File: src/rtl/vend_output_ctrl_if.sv
// rtl/vend_output_ctrl_if.sv - FSM-side and physical-output bundle for the vending output stage
// Optional coin counter signals appear when VEND_COIN_COUNT_EN is defined.
interface vend_out_if #(
  parameter int N_PROD = 4,
  parameter int CHG_W  = 8,
  parameter int SEL_W  = (N_PROD > 1) ? $clog2(N_PROD) : 1
);
  logic [2:0]        fsm_state;
  logic [SEL_W-1:0]  product_sel;
  logic [CHG_W-1:0]  change_amt;
  logic [N_PROD-1:0] dispense;
  logic              coin_q;
  logic              coin_d;
  logic              coin_n;
  logic              busy;
  logic              op_done;
  logic              fault;
`ifdef VEND_COIN_COUNT_EN
  logic [7:0]        cnt_q;
  logic [7:0]        cnt_d;
  logic [7:0]        cnt_n;

  modport master (output fsm_state, product_sel, change_amt,
                  input  dispense, coin_q, coin_d, coin_n, busy, op_done, fault,
                         cnt_q, cnt_d, cnt_n);
  modport slave  (input  fsm_state, product_sel, change_amt,
                  output dispense, coin_q, coin_d, coin_n, busy, op_done, fault,
                         cnt_q, cnt_d, cnt_n);
`else
  modport master (output fsm_state, product_sel, change_amt,
                  input  dispense, coin_q, coin_d, coin_n, busy, op_done, fault);
  modport slave  (input  fsm_state, product_sel, change_amt,
                  output dispense, coin_q, coin_d, coin_n, busy, op_done, fault);
`endif
endinterface

File: src/rtl/vend_output_ctrl.sv
// rtl/vend_output_ctrl.sv - timed dispense pulse and greedy coin ejection for the vending FSM
// VEND_COIN_COUNT_EN adds saturating per-coin pulse counters.
module vend_output_ctrl #(
  parameter int N_PROD      = 4,
  parameter int CHG_W       = 8,
  parameter int DISP_CYCLES = 4,
  parameter int COIN_CYCLES = 2,
  parameter int ST_DISPENSE = 4,
  parameter int ST_CHANGE   = 5
) (
  input logic      clk,
  input logic      rst,
  vend_out_if.slave bus
);
  localparam int TMR_MAX = (DISP_CYCLES > COIN_CYCLES) ? DISP_CYCLES : COIN_CYCLES;
  localparam int TMR_W   = $clog2(TMR_MAX + 1);

  typedef enum logic [2:0] {IDLE, DISP, CHG, COIN, GAP, DONE} state_t;

  state_t            state_q;
  logic [2:0]        prev_state_q;
  logic              armed_q;
  logic [CHG_W-1:0]  rem_q;
  logic [TMR_W-1:0]  timer_q;
  logic [N_PROD-1:0] dispense_q;
  logic              coin_q_q, coin_d_q, coin_n_q;
  logic              busy_q, op_done_q, fault_q;
`ifdef VEND_COIN_COUNT_EN
  logic [7:0]        qcnt_q, dcnt_q, ncnt_q;
`endif

  logic [31:0]       sel_ext_d;
  logic [31:0]       rem_ext_d;
  logic [N_PROD-1:0] sel_onehot_d;
  logic              trigger_d;

  // Decode against the full input width so out-of-range indices yield an empty vector.
  always_comb begin
    sel_ext_d    = 32'(bus.product_sel);
    rem_ext_d    = 32'(rem_q);
    sel_onehot_d = '0;
    for (int i = 0; i < N_PROD; i++) begin
      sel_onehot_d[i] = (sel_ext_d == 32'(i));
    end
    trigger_d = (state_q == IDLE) && armed_q && (bus.fsm_state != prev_state_q) &&
                ((bus.fsm_state == 3'(ST_DISPENSE)) || (bus.fsm_state == 3'(ST_CHANGE)));
  end

  always_ff @(posedge clk or posedge rst) begin
    if (rst) begin
      state_q      <= IDLE;
      prev_state_q <= '0;
      armed_q      <= 1'b0;
      rem_q        <= '0;
      timer_q      <= '0;
      dispense_q   <= '0;
      coin_q_q     <= 1'b0;
      coin_d_q     <= 1'b0;
      coin_n_q     <= 1'b0;
      busy_q       <= 1'b0;
      op_done_q    <= 1'b0;
      fault_q      <= 1'b0;
`ifdef VEND_COIN_COUNT_EN
      qcnt_q       <= '0;
      dcnt_q       <= '0;
      ncnt_q       <= '0;
`endif
    end else begin
      prev_state_q <= bus.fsm_state;
      armed_q      <= 1'b1;
      op_done_q    <= 1'b0;
      case (state_q)
        IDLE: begin
          if (trigger_d) begin
            busy_q <= 1'b1;
            if (bus.fsm_state == 3'(ST_DISPENSE)) begin
              state_q    <= DISP;
              dispense_q <= sel_onehot_d;
              fault_q    <= ~|sel_onehot_d;
              timer_q    <= TMR_W'(DISP_CYCLES - 1);
            end else begin
              state_q <= CHG;
              rem_q   <= bus.change_amt;
              fault_q <= 1'b0;
            end
          end
        end
        DISP: begin
          if (timer_q == '0) begin
            dispense_q <= '0;
            op_done_q  <= 1'b1;
            state_q    <= DONE;
          end else begin
            timer_q <= timer_q - 1'b1;
          end
        end
        CHG: begin
          timer_q <= TMR_W'(COIN_CYCLES - 1);
          if (rem_ext_d >= 32'd25) begin
            rem_q    <= rem_q - CHG_W'(25);
            coin_q_q <= 1'b1;
            state_q  <= COIN;
`ifdef VEND_COIN_COUNT_EN
            if (qcnt_q != 8'hFF) qcnt_q <= qcnt_q + 8'd1;
`endif
          end else if (rem_ext_d >= 32'd10) begin
            rem_q    <= rem_q - CHG_W'(10);
            coin_d_q <= 1'b1;
            state_q  <= COIN;
`ifdef VEND_COIN_COUNT_EN
            if (dcnt_q != 8'hFF) dcnt_q <= dcnt_q + 8'd1;
`endif
          end else if (rem_ext_d >= 32'd5) begin
            rem_q    <= rem_q - CHG_W'(5);
            coin_n_q <= 1'b1;
            state_q  <= COIN;
`ifdef VEND_COIN_COUNT_EN
            if (ncnt_q != 8'hFF) ncnt_q <= ncnt_q + 8'd1;
`endif
          end else begin
            // A residue below a nickel cannot be paid out; flag it and drop it.
            fault_q   <= (rem_q != '0);
            rem_q     <= '0;
            op_done_q <= 1'b1;
            state_q   <= DONE;
          end
        end
        COIN: begin
          if (timer_q == '0) begin
            coin_q_q <= 1'b0;
            coin_d_q <= 1'b0;
            coin_n_q <= 1'b0;
            timer_q  <= TMR_W'(COIN_CYCLES - 1);
            state_q  <= GAP;
          end else begin
            timer_q <= timer_q - 1'b1;
          end
        end
        GAP: begin
          if (timer_q == '0) state_q <= CHG;
          else               timer_q <= timer_q - 1'b1;
        end
        DONE: begin
          busy_q  <= 1'b0;
          state_q <= IDLE;
        end
        default: state_q <= IDLE;
      endcase
    end
  end

  assign bus.dispense = dispense_q;
  assign bus.coin_q   = coin_q_q;
  assign bus.coin_d   = coin_d_q;
  assign bus.coin_n   = coin_n_q;
  assign bus.busy     = busy_q;
  assign bus.op_done  = op_done_q;
  assign bus.fault    = fault_q;
`ifdef VEND_COIN_COUNT_EN
  assign bus.cnt_q    = qcnt_q;
  assign bus.cnt_d    = dcnt_q;
  assign bus.cnt_n    = ncnt_q;
`endif
endmodule

File: src/flat_wrapper.sv
// flat-port wrapper written by rule: the top's interface ports become plain ports
module vend_output_ctrl_flat 
#(
  parameter int N_PROD      = 4,
  parameter int CHG_W       = 8,
  parameter int DISP_CYCLES = 4,
  parameter int COIN_CYCLES = 2,
  parameter int ST_DISPENSE = 4,
  parameter int ST_CHANGE   = 5
)
  (clk, rst, bus_fsm_state, bus_product_sel, bus_change_amt, bus_dispense, bus_coin_q, bus_coin_d, bus_coin_n, bus_busy, bus_op_done, bus_fault);
  vend_out_if #(.N_PROD(N_PROD), .CHG_W(CHG_W), .SEL_W(3)) bus_i ();
  input logic clk;
  input logic rst;
  input wire logic [$bits(bus_i.fsm_state)-1:0] bus_fsm_state;
  input wire logic [$bits(bus_i.product_sel)-1:0] bus_product_sel;
  input wire logic [$bits(bus_i.change_amt)-1:0] bus_change_amt;
  output wire logic [$bits(bus_i.dispense)-1:0] bus_dispense;
  output wire logic [$bits(bus_i.coin_q)-1:0] bus_coin_q;
  output wire logic [$bits(bus_i.coin_d)-1:0] bus_coin_d;
  output wire logic [$bits(bus_i.coin_n)-1:0] bus_coin_n;
  output wire logic [$bits(bus_i.busy)-1:0] bus_busy;
  output wire logic [$bits(bus_i.op_done)-1:0] bus_op_done;
  output wire logic [$bits(bus_i.fault)-1:0] bus_fault;
  assign bus_i.fsm_state = bus_fsm_state;
  assign bus_i.product_sel = bus_product_sel;
  assign bus_i.change_amt = bus_change_amt;
  assign bus_dispense = bus_i.dispense;
  assign bus_coin_q = bus_i.coin_q;
  assign bus_coin_d = bus_i.coin_d;
  assign bus_coin_n = bus_i.coin_n;
  assign bus_busy = bus_i.busy;
  assign bus_op_done = bus_i.op_done;
  assign bus_fault = bus_i.fault;
  vend_output_ctrl #(.N_PROD(N_PROD), .CHG_W(CHG_W), .DISP_CYCLES(DISP_CYCLES), .COIN_CYCLES(COIN_CYCLES), .ST_DISPENSE(ST_DISPENSE), .ST_CHANGE(ST_CHANGE)) u_core (.clk(clk), .rst(rst), .bus(bus_i));
endmodule
File: config.mk
export PLATFORM = asap7
export DESIGN_NAME = vend_output_ctrl_flat
export DESIGN_NICKNAME = d
export VERILOG_FILES = /design/src/rtl/vend_output_ctrl_if.sv /design/src/rtl/vend_output_ctrl.sv /design/src/flat_wrapper.sv
export SDC_FILE = /design/constraint.sdc
export NUM_CORES = 1
export LEC_CHECK = 0
export BUFFER_PORTS_ARGS = -buffer_cell BUFx2_ASAP7_75t_R
export CORE_MARGIN = 0.5
export CORE_UTILIZATION = 58
export CORNER = BC
export DETAILED_ROUTE_END_ITERATION = 7
export PLACE_DENSITY = 0.91
export SLEW_MARGIN = 25
export SYNTH_ARGS = -nofsm -noshare
export SYNTH_HDL_FRONTEND = slang
export SYNTH_SLANG_ARGS = --single-unit
File: constraint.sdc
# times in ps, capacitances in fF
create_clock -name clk -period 245 [get_ports clk]
set_input_delay 12.25 -clock clk [delete_from_list [all_inputs] [get_ports clk]]
set_output_delay 12.25 -clock clk [all_outputs]
set_load 5 [all_outputs]
==> results of run 1 <==
## sequential cells by signal (all words and copies together), names as in the netlist
signal / count
u_core.bus.op_done: 1
u_core.bus.coin_d: 1
u_core.bus.dispense: 4
u_core.bus.busy: 1
u_core.bus.coin_n: 1
u_core.timer_q: 3
u_core.bus.coin_q: 1
u_core.armed_q: 1
u_core.bus.fault: 1
u_core.state_q: 3
u_core.prev_state_q: 3
u_core.rem_q: 8
## logic make-up after synthesis
logic type | after synthesis | synth area share
buffers and inverters | 35 | 0.0746
other | 1 | 0.00161
AO/OA/AOI/OAI | 69 | 0.286
AND/OR/NAND/NOR | 60 | 0.216
XOR/XNOR | 5 | 0.0311
flip-flops | 28 | 0.391
## cell type report
class | instances | area (sq um)
clock buffers | 4 | 0.394
fillers | 239 | 12.6
inverters | 24 | 1.05
multi-input cells | 134 | 14.5
flip-flops and latches | 28 | 10.6
well taps | 50 | 1.46
tie cells | 29 | 1.27
repair buffers | 50 | 3.70
## worst max-delay path: stages, from the launching register on
cell         delay (ps)
DFFASRHQNx1          69
BUFx3                26
NAND2x1              10
OR3x1                35
OA21x2               22
OR4x1                26
BUFx2                15
OAI21x1               5
## metal layers
metal  vias up  GRT usage
M7           -          0
M6           0          0
M5           0     0.0199
M4          19     0.0147
M3         128      0.207
M2        1110      0.264
M1         792          -
## synthesized netlist by cell type (all sizes together) (2+ instances only)
| cell | count |
|---|---|
| AND2 | 6 |
| INV | 24 |
| AO32 | 4 |
| NOR2 | 7 |
| XOR2 | 4 |
| BUF | 11 |
| OA21 | 11 |
| AOI211 | 2 |
| OR2 | 4 |
| OR3 | 7 |
| AOI21 | 13 |
| DFFASRHQN | 28 |
| AO21 | 21 |
| AO22 | 3 |
| NAND2 | 17 |
| OAI21 | 9 |
| AND4 | 2 |
| AND3 | 7 |
| OR4 | 6 |
## timing repair
| action | 4_1_cts | 5_1_grt |
|---|---|---|
| endpoints found under the setup margin | 0 | 0 |
| hold buffers | 20 | 1 |
| hold endpoints to repair | 13 | 1 |
## metrics by stage
step / power (mW) / area (sq um) / hold WS (ps) / utilization / setup WS (ps)
finish: 1.14 / 33.0 / 0.289 / 0.724 / 25.4
global route: 1.19 / 33.0 / 0.138 / 0.724 / 18.8
CTS: 1.14 / 32.9 / 0.0243 / 0.722 / 25.9
detailed placement: 1.05 / 31.0 / 17.2 / 0.681 / 36.1
global placement: 1.04 / 31.0 / 16.8 / 0.681 / 39.6
floorplan: 0.991 / 28.4 / 2.28 / - / 59.1
## worst max path at each step
stage                            startpoint                endpoint
after floorplan           u_core.state_q[2]  u_core.bus.dispense[0]
after global placement    u_core.state_q[2]  u_core.bus.dispense[0]
after detailed placement  u_core.state_q[0]         u_core.rem_q[0]
after global routing      u_core.state_q[2]  u_core.bus.dispense[2]
after CTS                 u_core.state_q[2]  u_core.bus.dispense[2]
final                     u_core.state_q[2]  u_core.bus.dispense[2]
## power breakdown
| part | leakage (nW) | switching (mW) | internal [mW] |
|---|---|---|---|
| clock | 0.283 | 0.0512 | 0.0353 |
| sequential | 3.19 | 0.0933 | 0.249 |
| combinational | 12.3 | 0.387 | 0.329 |
==> results.sh, run 1 <==
export IMPL_setup_worst_path_class="register to register"
export IMPL_hold_path_depth=3
export IMPL_numCtsBuffers=3
export IMPL_outcome="completed"
export IMPL_fp_row_count=25
export IMPL_synth_area_top_cells="DFFASRHQNx1 39%, AO21x1 6.4%, AOI21x1 5.6%, NAND2x1 4.5%, OA21x2 4.1%"
export IMPL_leakage_nw=15.8
export IMPL_drt_vias_per_instance=6.42
export IMPL_cp_max_fo=8
export IMPL_grt_pass1_wl_um=794
export IMPL_final_common_cell="BUFx2"
export IMPL_ant_nets=0
export IMPL_diodes=0
export IMPL_rsz0062_at_grt="false"
export IMPL_die_w_um=7.84
export IMPL_drt_wl_total_um=469
export IMPL_hp_class="input port to register"
export IMPL_skew_ps=4.48
export IMPL_netlist_area_leader_share=0.391
export IMPL_final_max_slew_viol_count=0
export IMPL_fin_tns_setup_ps=0
export IMPL_timing_rr_end="u_core.bus.dispense[2]"
export IMPL_fp_dieArea_sq_um=61.5
export IMPL_area_growth_synth_to_final_pct=21.4
export IMPL_finalCritPeriodShare=0.896
export IMPL_cts_tree="built"
export IMPL_min_to="u_core.prev_state_q[1]"
export IMPL_drive_gt1_frac=0.323
export IMPL_drc=0
export IMPL_initial_utilization=0.596
export IMPL_clkTransAtPathRegs_ps=35
export IMPL_coreArea_sq_um=45.6
export IMPL_numClockSinks=28
export IMPL_worst_setup_path_end_kind="register"
export IMPL_required_ps=273
export IMPL_max_freq_mhz=4550
export IMPL_critPathLaunchType="register"
export IMPL_grt_usage=0.104
export IMPL_ys_seq_area_frac=0.391
export IMPL_grt_max_degree=29
export IMPL_layout_cells_non_filler=319
export IMPL_htreeDepth=1
export IMPL_port_buffers=25
export IMPL_dpl_hpwl_um=347
export IMPL_placedCellCount=294
export IMPL_max_vdd_ir_drop_mv=7.61
export IMPL_die_y_um=7.84
export IMPL_wl_m2_um=169
export IMPL_setup_viol=0
export IMPL_drt_pass1_iter_count=4
export IMPL_drtIter0Drc=104
export IMPL_ys_warn_count=1
export IMPL_ctsResizeCount=0
export IMPL_gp_congestion=0.489
export IMPL_routed_wl_m4_um=42
export IMPL_rrSetupSlack_ps=25
export IMPL_worst_pin_slew_ps=174
export IMPL_ys_ff_latch=28
export IMPL_synth_area_sq_um=27.2
export IMPL_clk_path_buf_depth=2
export IMPL_yosysUniqueCellTypes=42
export IMPL_drv_cap=0
export IMPL_wl_per_cell_um=1.47
export IMPL_synth_top_area_cell="DFFASRHQNx1"
export IMPL_detailroute_via_count=2049
export IMPL_r2r_start="u_core.state_q[2]"
export IMPL_worstPathArrival_ps=247
export IMPL_grt_overflow=0
export IMPL_root_buffer="BUFx2"
export IMPL_avgSynthCellArea_sq_um=0.137
export IMPL_top_layer="M5"
export IMPL_relSlewSlack=0.456
export IMPL_reg2reg_depth=7
export IMPL_grt_pass1_vias=1785
export IMPL_dr_wl_m3_um=248
export IMPL_num_io_pins=26
export IMPL_cellPowerDensity_nw_per_um2=34700
export IMPL_synth_cells=198
export IMPL_async_flop_share=1.00
export IMPL_finalNetCount=286
export IMPL_final_cell_mix="49 x BUFx2, 29 x TIEHIx1, 28 x DFFASRHQNx1"
export IMPL_layout_min_cycle_time_ps=220
export IMPL_post_cts_repair_setup_buffers=0
export IMPL_hold_path_startpoint="bus_fsm_state[1]"
export IMPL_finalHoldViolCount=0
export IMPL_insertion_delay_ps=39
export IMPL_synth_ff_type="DFFASRHQNx1"
Note: power is estimated with default switching activity, not from simulation.
==> inputs of run 2 (changes only) <==
--- a/config.mk
+++ b/config.mk
@@ -5,12 +5,13 @@
 export SDC_FILE = /design/constraint.sdc
 export NUM_CORES = 1
 export LEC_CHECK = 0
-export BUFFER_PORTS_ARGS = -buffer_cell BUFx2_ASAP7_75t_R
+export ABC_AREA = 1
 export CORE_MARGIN = 0.5
-export CORE_UTILIZATION = 58
+export CORE_UTILIZATION = 57
 export CORNER = BC
 export DETAILED_ROUTE_END_ITERATION = 7
-export PLACE_DENSITY = 0.91
+export DONT_BUFFER_PORTS = 1
+export PLACE_DENSITY = 0.88
 export SLEW_MARGIN = 25
 export SYNTH_ARGS = -nofsm -noshare
 export SYNTH_HDL_FRONTEND = slang
==> constraint.sdc (replaced) <==
# times in ps, capacitances in fF
create_clock -name clk -period 202 [get_ports clk]
set_input_delay 10.1 -clock clk [delete_from_list [all_inputs] [get_ports clk]]
set_output_delay 10.1 -clock clk [all_outputs]
set_load 5 [all_outputs]
==> results.sh, run 2 <==
export IMPL_drtIter0Drc=24
export IMPL_fill_cells=287
export IMPL_grt_pass1_vias=2109
export IMPL_grtUsagem4=0.0163
export IMPL_grt_max_degree=29
export IMPL_final_cell_mix="43 x BUFx2, 33 x INVx1, 29 x TIEHIx1"
export IMPL_drt_vias_per_instance=5.92
export IMPL_setup_viol=0
export IMPL_drv_cap=0
export IMPL_synth_ff_type="DFFASRHQNx1"
export IMPL_drt_pass1_iter_count=3
export IMPL_finalHoldViolCount=0
export IMPL_num_io_pins=26
export IMPL_detailroute_via_count=2189
export IMPL_worst_pin_slew_ps=175
export IMPL_crit_chain="INVx4 -> AND3x1 -> BUFx3 -> NAND2x1 -> INVx2 -> AOI22x1 -> OAI21x1"
export IMPL_yosysUniqueCellTypes=35
export IMPL_placedCellCount=324
export IMPL_htreeDepth=1
export IMPL_regMostFlops="u_core.rem_q"
export IMPL_final_max_slew_viol_count=0
export IMPL_timing_critical_path_buf_inv=3
export IMPL_synth_simple_area_share=0.318
export IMPL_numCtsBuffers=3
export IMPL_final_common_cell="BUFx2"
export IMPL_drt_wl_total_um=535
export IMPL_die_w_um=8.40
export IMPL_port_buffers=0
export IMPL_leakage_nw=19.3
export IMPL_max_vdd_ir_drop_mv=8.42
export IMPL_diodes=0
export IMPL_synth_most_common_cell="INVx1"
export IMPL_grt_use_m2=0.228
export IMPL_ys_ff_latch=28
export IMPL_skew_ps=4.35
export IMPL_max_freq_mhz=5130
export IMPL_synthXorXnorAreaFrac=0.0467
export IMPL_synth_common_cells="33 x INVx1, 28 x DFFASRHQNx1, 28 x NAND2x1"
export IMPL_synth_cells=238
export IMPL_root_buffer="BUFx2"
export IMPL_synth_compound_area_frac=0.190
export IMPL_gp_congestion=0.530
export IMPL_clk_path_buf_depth=2
export IMPL_hp_class="input port to register"
export IMPL_outcome="completed"
export IMPL_clkTransAtPathRegs_ps=37
export IMPL_die_y_um=8.40
export IMPL_area_growth_synth_to_final_pct=19.3
export IMPL_ant_nets=0
export IMPL_wl_per_cell_um=1.45
export IMPL_synth_area_sq_um=31.2
export IMPL_cpMaxStageDelayCell="DFFASRHQNx1"
export IMPL_cts_tree="built"
export IMPL_setup_worst_path_class="register to register"
export IMPL_grt_overflow=0
export IMPL_ys_warn_count=1
export IMPL_avgSynthCellArea_sq_um=0.131
export IMPL_cp_top_family="flip-flops"
export IMPL_rsz0062_at_grt="false"
export IMPL_worst_setup_path_end_kind="register"
export IMPL_worstPathArrival_ps=221
export IMPL_synth_top_area_cell="DFFASRHQNx1"
export IMPL_grt_usage=0.101
export IMPL_synth_area_top_cells="DFFASRHQNx1 34%, NAND2x1 7.8%, NOR2x1 7.0%, OAI21x1 6.3%, NAND3x1 5.1%"
export IMPL_relSlewSlack=0.454
export IMPL_layout_cells_non_filler=370
export IMPL_max_stage_delay_ps=66
export IMPL_insertion_delay_ps=40
export IMPL_required_ps=228
export IMPL_final_util=0.696
export IMPL_netlist_area_leader_share=0.340
export IMPL_grt_util_m3=0.221
export IMPL_finalNetCount=333
export IMPL_synth_comb_area_leader="simple AND/OR/NAND/NOR gates"
export IMPL_cellPowerDensity_nw_per_um2=42500
export IMPL_critPathLaunchType="register"
export IMPL_dpl_hpwl_um=391
export IMPL_synth_adder_area_share=0
export IMPL_drc=0
export IMPL_finalCritPeriodShare=0.966
export IMPL_fp_dieArea_sq_um=70.6
export IMPL_fin_tns_setup_ps=0
export IMPL_layout_min_cycle_time_ps=195
export IMPL_async_flop_share=1.00
export IMPL_drive_gt1_frac=0.313
export IMPL_cp_max_fo=6
export IMPL_grt_busiest_layer="M2"
export IMPL_largest_reg_flops=8
export IMPL_numClockSinks=28
export IMPL_grt_pass1_wl_um=896
export IMPL_ys_seq_area_frac=0.340
export IMPL_coreArea_sq_um=53.5
export IMPL_initial_utilization=0.584
export IMPL_fp_row_count=27
run 2: path summary, 6_finish.rpt:
| check | from | end | slack (ps) | cells after the start |
|---|---|---|---|---|
| max in group asynchronous | rst | u_core.state_q[1] | 164 | 2 |
| worst max register to register | u_core.state_q[1] | u_core.rem_q[5] | 7 | 7 |
| worst max-delay path | u_core.state_q[1] | u_core.rem_q[5] | 7 | 7 |
| worst min-delay path | bus_change_amt[0] | u_core.rem_q[0] | 0.8 | 5 |
| worst min register to register | u_core.bus.dispense[2] | u_core.bus.dispense[2] | 39 | 1 |
| min in group asynchronous | rst | u_core.bus.coin_d | 10 | 2 |
run 2: final cells by class:
type	count	area, sq um	area share
flip-flops and latches	28	10.6	0.285
repair buffers	54	4.20	0.113
multi-input cells	160	17.3	0.465
well taps	54	1.57	0.0422
inverters	41	2.01	0.0540
clock buffers	3	0.219	0.00587
tie cells	29	1.27	0.0340
clock inverters	1	0.0729	0.00196
run 2: worst reg2reg max path, stage by stage (launching register included):
cell and delay [ps]:
DFFASRHQNx1 66, INVx4 14, AND3x1 31, BUFx3 24, NAND2x1 10, INVx2 16
AOI22x1 13, OAI21x1 10
run 2: power breakdown:
group          internal, mW  leakage (nW)  switching, mW
clock                0.0236         0.179         0.0666
sequential            0.318          3.16         0.0827
combinational         0.432          16.0          0.661
total                 0.773          19.3          0.810
run 2: repair_timing:
item,CTS,global route
endpoints found under the setup margin,0,6
setup buffers,0,2
endpoints found under the hold margin,36,0
hold buffers,40,0
gates resized for setup,0,0
run 2: cell families after synthesis:
kind of cell,Yosys count
AND/OR/NAND/NOR,98
AO/OA/AOI/OAI,53
buffers and inverters,49
flip-flops,28
XOR/XNOR,9
other,1
run 2: per-layer routing:
layer / vias to the layer above / wire length, um
M1: 879 / -
M2: 1182 / 199
M3: 113 / 284
M4: 15 / 38
M5: 0 / 13
M6: 0 / 0
M7: - / 0
run 2: through the flow:
stage               power [mW]  hold WS, ps  setup WS (ps)  instance area, sq um
CTS                       1.57        0.377           3.69                  37.0
global route              1.64         1.20           1.73                  37.3
detailed placement        1.45        0.240           8.14                  33.8
finish                    1.58        0.799           6.93                  37.3
global placement          1.44        0.231           12.6                  33.8
floorplan                 1.40        0.128           20.9                  32.5
==> inputs of run 3 (changes only) <==
--- a/config.mk
+++ b/config.mk
@@ -7,11 +7,12 @@
 export LEC_CHECK = 0
 export ABC_AREA = 1
 export CORE_MARGIN = 0.5
-export CORE_UTILIZATION = 57
+export CORE_UTILIZATION = 59
 export CORNER = BC
+export CTS_BUF_LIST = BUFx2_ASAP7_75t_R
 export DETAILED_ROUTE_END_ITERATION = 7
 export DONT_BUFFER_PORTS = 1
-export PLACE_DENSITY = 0.88
+export PLACE_DENSITY = 0.9
 export SLEW_MARGIN = 25
 export SYNTH_ARGS = -nofsm -noshare
 export SYNTH_HDL_FRONTEND = slang
==> results.sh, run 3 (synthesis results as in run 2) <==
export IMPL_p_comb_frac=0.684
export IMPL_fp_row_count=26
export IMPL_max_freq_mhz=5120
export IMPL_htreeDepth=1
export IMPL_clk_path_buf_depth=2
export IMPL_cpMaxStageDelayCell="DFFASRHQNx1"
export IMPL_setup_viol=0
export IMPL_port_buffers=0
export IMPL_timing_critical_path_buf_inv=1
export IMPL_grt_pass1_wl_um=872
export IMPL_worst_setup_path_end_kind="register"
export IMPL_drt_wl_total_um=511
export IMPL_root_buffer="BUFx2"
export IMPL_insertion_delay_ps=39
export IMPL_die_y_um=8.28
export IMPL_cts_tree="built"
export IMPL_leakage_nw=19.4
export IMPL_cp_top_family="simple AND/OR/NAND/NOR gates"
export IMPL_finalHoldViolCount=1
export IMPL_dpl_hpwl_um=387
export IMPL_stdcell_area_sq_um=37.4
export IMPL_layout_cells_non_filler=371
export IMPL_rsz0062_at_grt="false"
export IMPL_diodes=0
export IMPL_largest_reg_flops=8
export IMPL_ctsResizeCount=0
export IMPL_ctsHoldBuffers=40
export IMPL_drv_cap=0
export IMPL_finalCritPeriodShare=0.967
export IMPL_p_clk_frac=0.057
export IMPL_wl_per_cell_um=1.38
export IMPL_coreArea_sq_um=50.8
export IMPL_grt_max_degree=29
export IMPL_routed_wl_m4_um=52
export IMPL_skew_ps=3.63
export IMPL_seqCellArea_sq_um=10.6
export IMPL_hp_class="input port to register"
export IMPL_placedInstanceArea_sq_um=34.0
export IMPL_placedCellCount=325
export IMPL_layout_min_cycle_time_ps=195
export IMPL_wl_m2_um=174
export IMPL_max_stage_delay_ps=64
export IMPL_finalNetCount=336
export IMPL_numClockSinks=28
export IMPL_setup_worst_path_class="register to register"
export IMPL_initial_utilization=0.615
export IMPL_final_cell_mix="45 x BUFx2, 33 x INVx1, 29 x TIEHIx1"
export IMPL_fill_cells=250
export IMPL_detailroute_via_count=2209
export IMPL_gp_congestion=0.527
export IMPL_drive_gt1_frac=0.320
export IMPL_critPathLaunchType="register"
export IMPL_regMostFlops="u_core.rem_q"
export IMPL_switching_share=0.511
export IMPL_outcome="complete, but fails checks"
export IMPL_post_cts_repair_setup_buffers=0
export IMPL_worst_pin_slew_ps=70.2
export IMPL_cellPowerDensity_nw_per_um2=42100
export IMPL_ant_nets=0
export IMPL_area_growth_synth_to_final_pct=19.7
export IMPL_power_frac_seq=0.259
export IMPL_cp_max_fo=9
export IMPL_final_common_cell="BUFx2"
export IMPL_crit_chain="AND3x2 -> AND2x2 -> INVx2 -> NAND2x2 -> NOR2x1 -> AOI21x1"
export IMPL_max_vdd_ir_drop_mv=7.67
export IMPL_relSlewSlack=0.781
export IMPL_drtIter0Drc=11
export IMPL_top_layer="M5"
export IMPL_worst_hold_slack_ps=-0.234
export IMPL_grt_overflow=0
export IMPL_dr_wl_m3_um=273
export IMPL_worstPathArrival_ps=221
export IMPL_final_max_slew_viol_count=0
export IMPL_violations="hold timing"
export IMPL_fin_tns_setup_ps=0
export IMPL_required_ps=228
export IMPL_num_io_pins=26
export IMPL_fp_dieArea_sq_um=68.5
export IMPL_numCtsBuffers=3
export IMPL_grt_usage=0.101
export IMPL_grt_pass1_vias=2067
export IMPL_drt_pass1_iter_count=2
export IMPL_multi_input_area_sq_um=17.3
export IMPL_p_sw_mw=0.804
export IMPL_drt_vias_per_instance=5.95
export IMPL_clkTransAtPathRegs_ps=37
export IMPL_die_w_um=8.28
export IMPL_drc=0
export IMPL_internal_power_mw=0.770
[run 3: cell count changes in the layout (fill, tap and decap cells not counted), sizes merged]
cell,previous run,this run
BUF,57,60
[run 3: worst paths after layout]
check	from	to	slack (ps)	cells past startpoint
setup reg to reg	u_core.state_q[0]	u_core.rem_q[1]	7	6
min in group asynchronous	rst	u_core.timer_q[0]	11	5
hold reg to reg	u_core.bus.dispense[0]	u_core.bus.dispense[0]	39	1
hold / removal	bus_product_sel[0]	u_core.bus.dispense[1]	-0.2	4
max in group asynchronous	rst	u_core.bus.op_done	150	6
setup / recovery	u_core.state_q[0]	u_core.rem_q[1]	7	6
[run 3: worst min-delay path, stage by stage]
cell     delay (ps)
BUFx2            12
AND4x1           13
NAND3x1          13
OAI21x1           6
[run 3: layout make-up]
cell class | count | share of cell area
repair buffers | 57 | 0.117
well taps | 52 | 0.0405
inverters | 41 | 0.0538
tie cells | 29 | 0.0339
flip-flops and latches | 28 | 0.284
clock buffers | 3 | 0.00585
clock inverters | 1 | 0.00195
multi-input cells | 160 | 0.463
[run 3: metrics by stage]
step	power, mW	utilization	setup WS (ps)
after floorplan	1.40	-	20.9
after global placement	1.45	0.670	16.8
after detailed placement	1.46	0.670	14.9
after CTS	1.57	0.733	10.4
after global routing	1.63	0.736	2.53
final	1.57	0.736	6.64
[run 3: metal layers]
| layer | vias up | GRT usage |
|---|---|---|
| M7 | - | 0 |
| M6 | 0 | 0 |
| M5 | 0 | 0.0265 |
| M4 | 18 | 0.0197 |
| M3 | 131 | 0.210 |
| M2 | 1175 | 0.231 |
| M1 | 885 | - |
[run 3: power by group through the flow]
stage	registers [mW]	clock network (mW)	logic, mW
after floorplan	0.391	0	1.01
after global placement	0.412	0	1.04
after detailed placement	0.413	0	1.05
after CTS	0.407	0.0920	1.07
after global routing	0.413	0.0957	1.12
final	0.407	0.0902	1.08
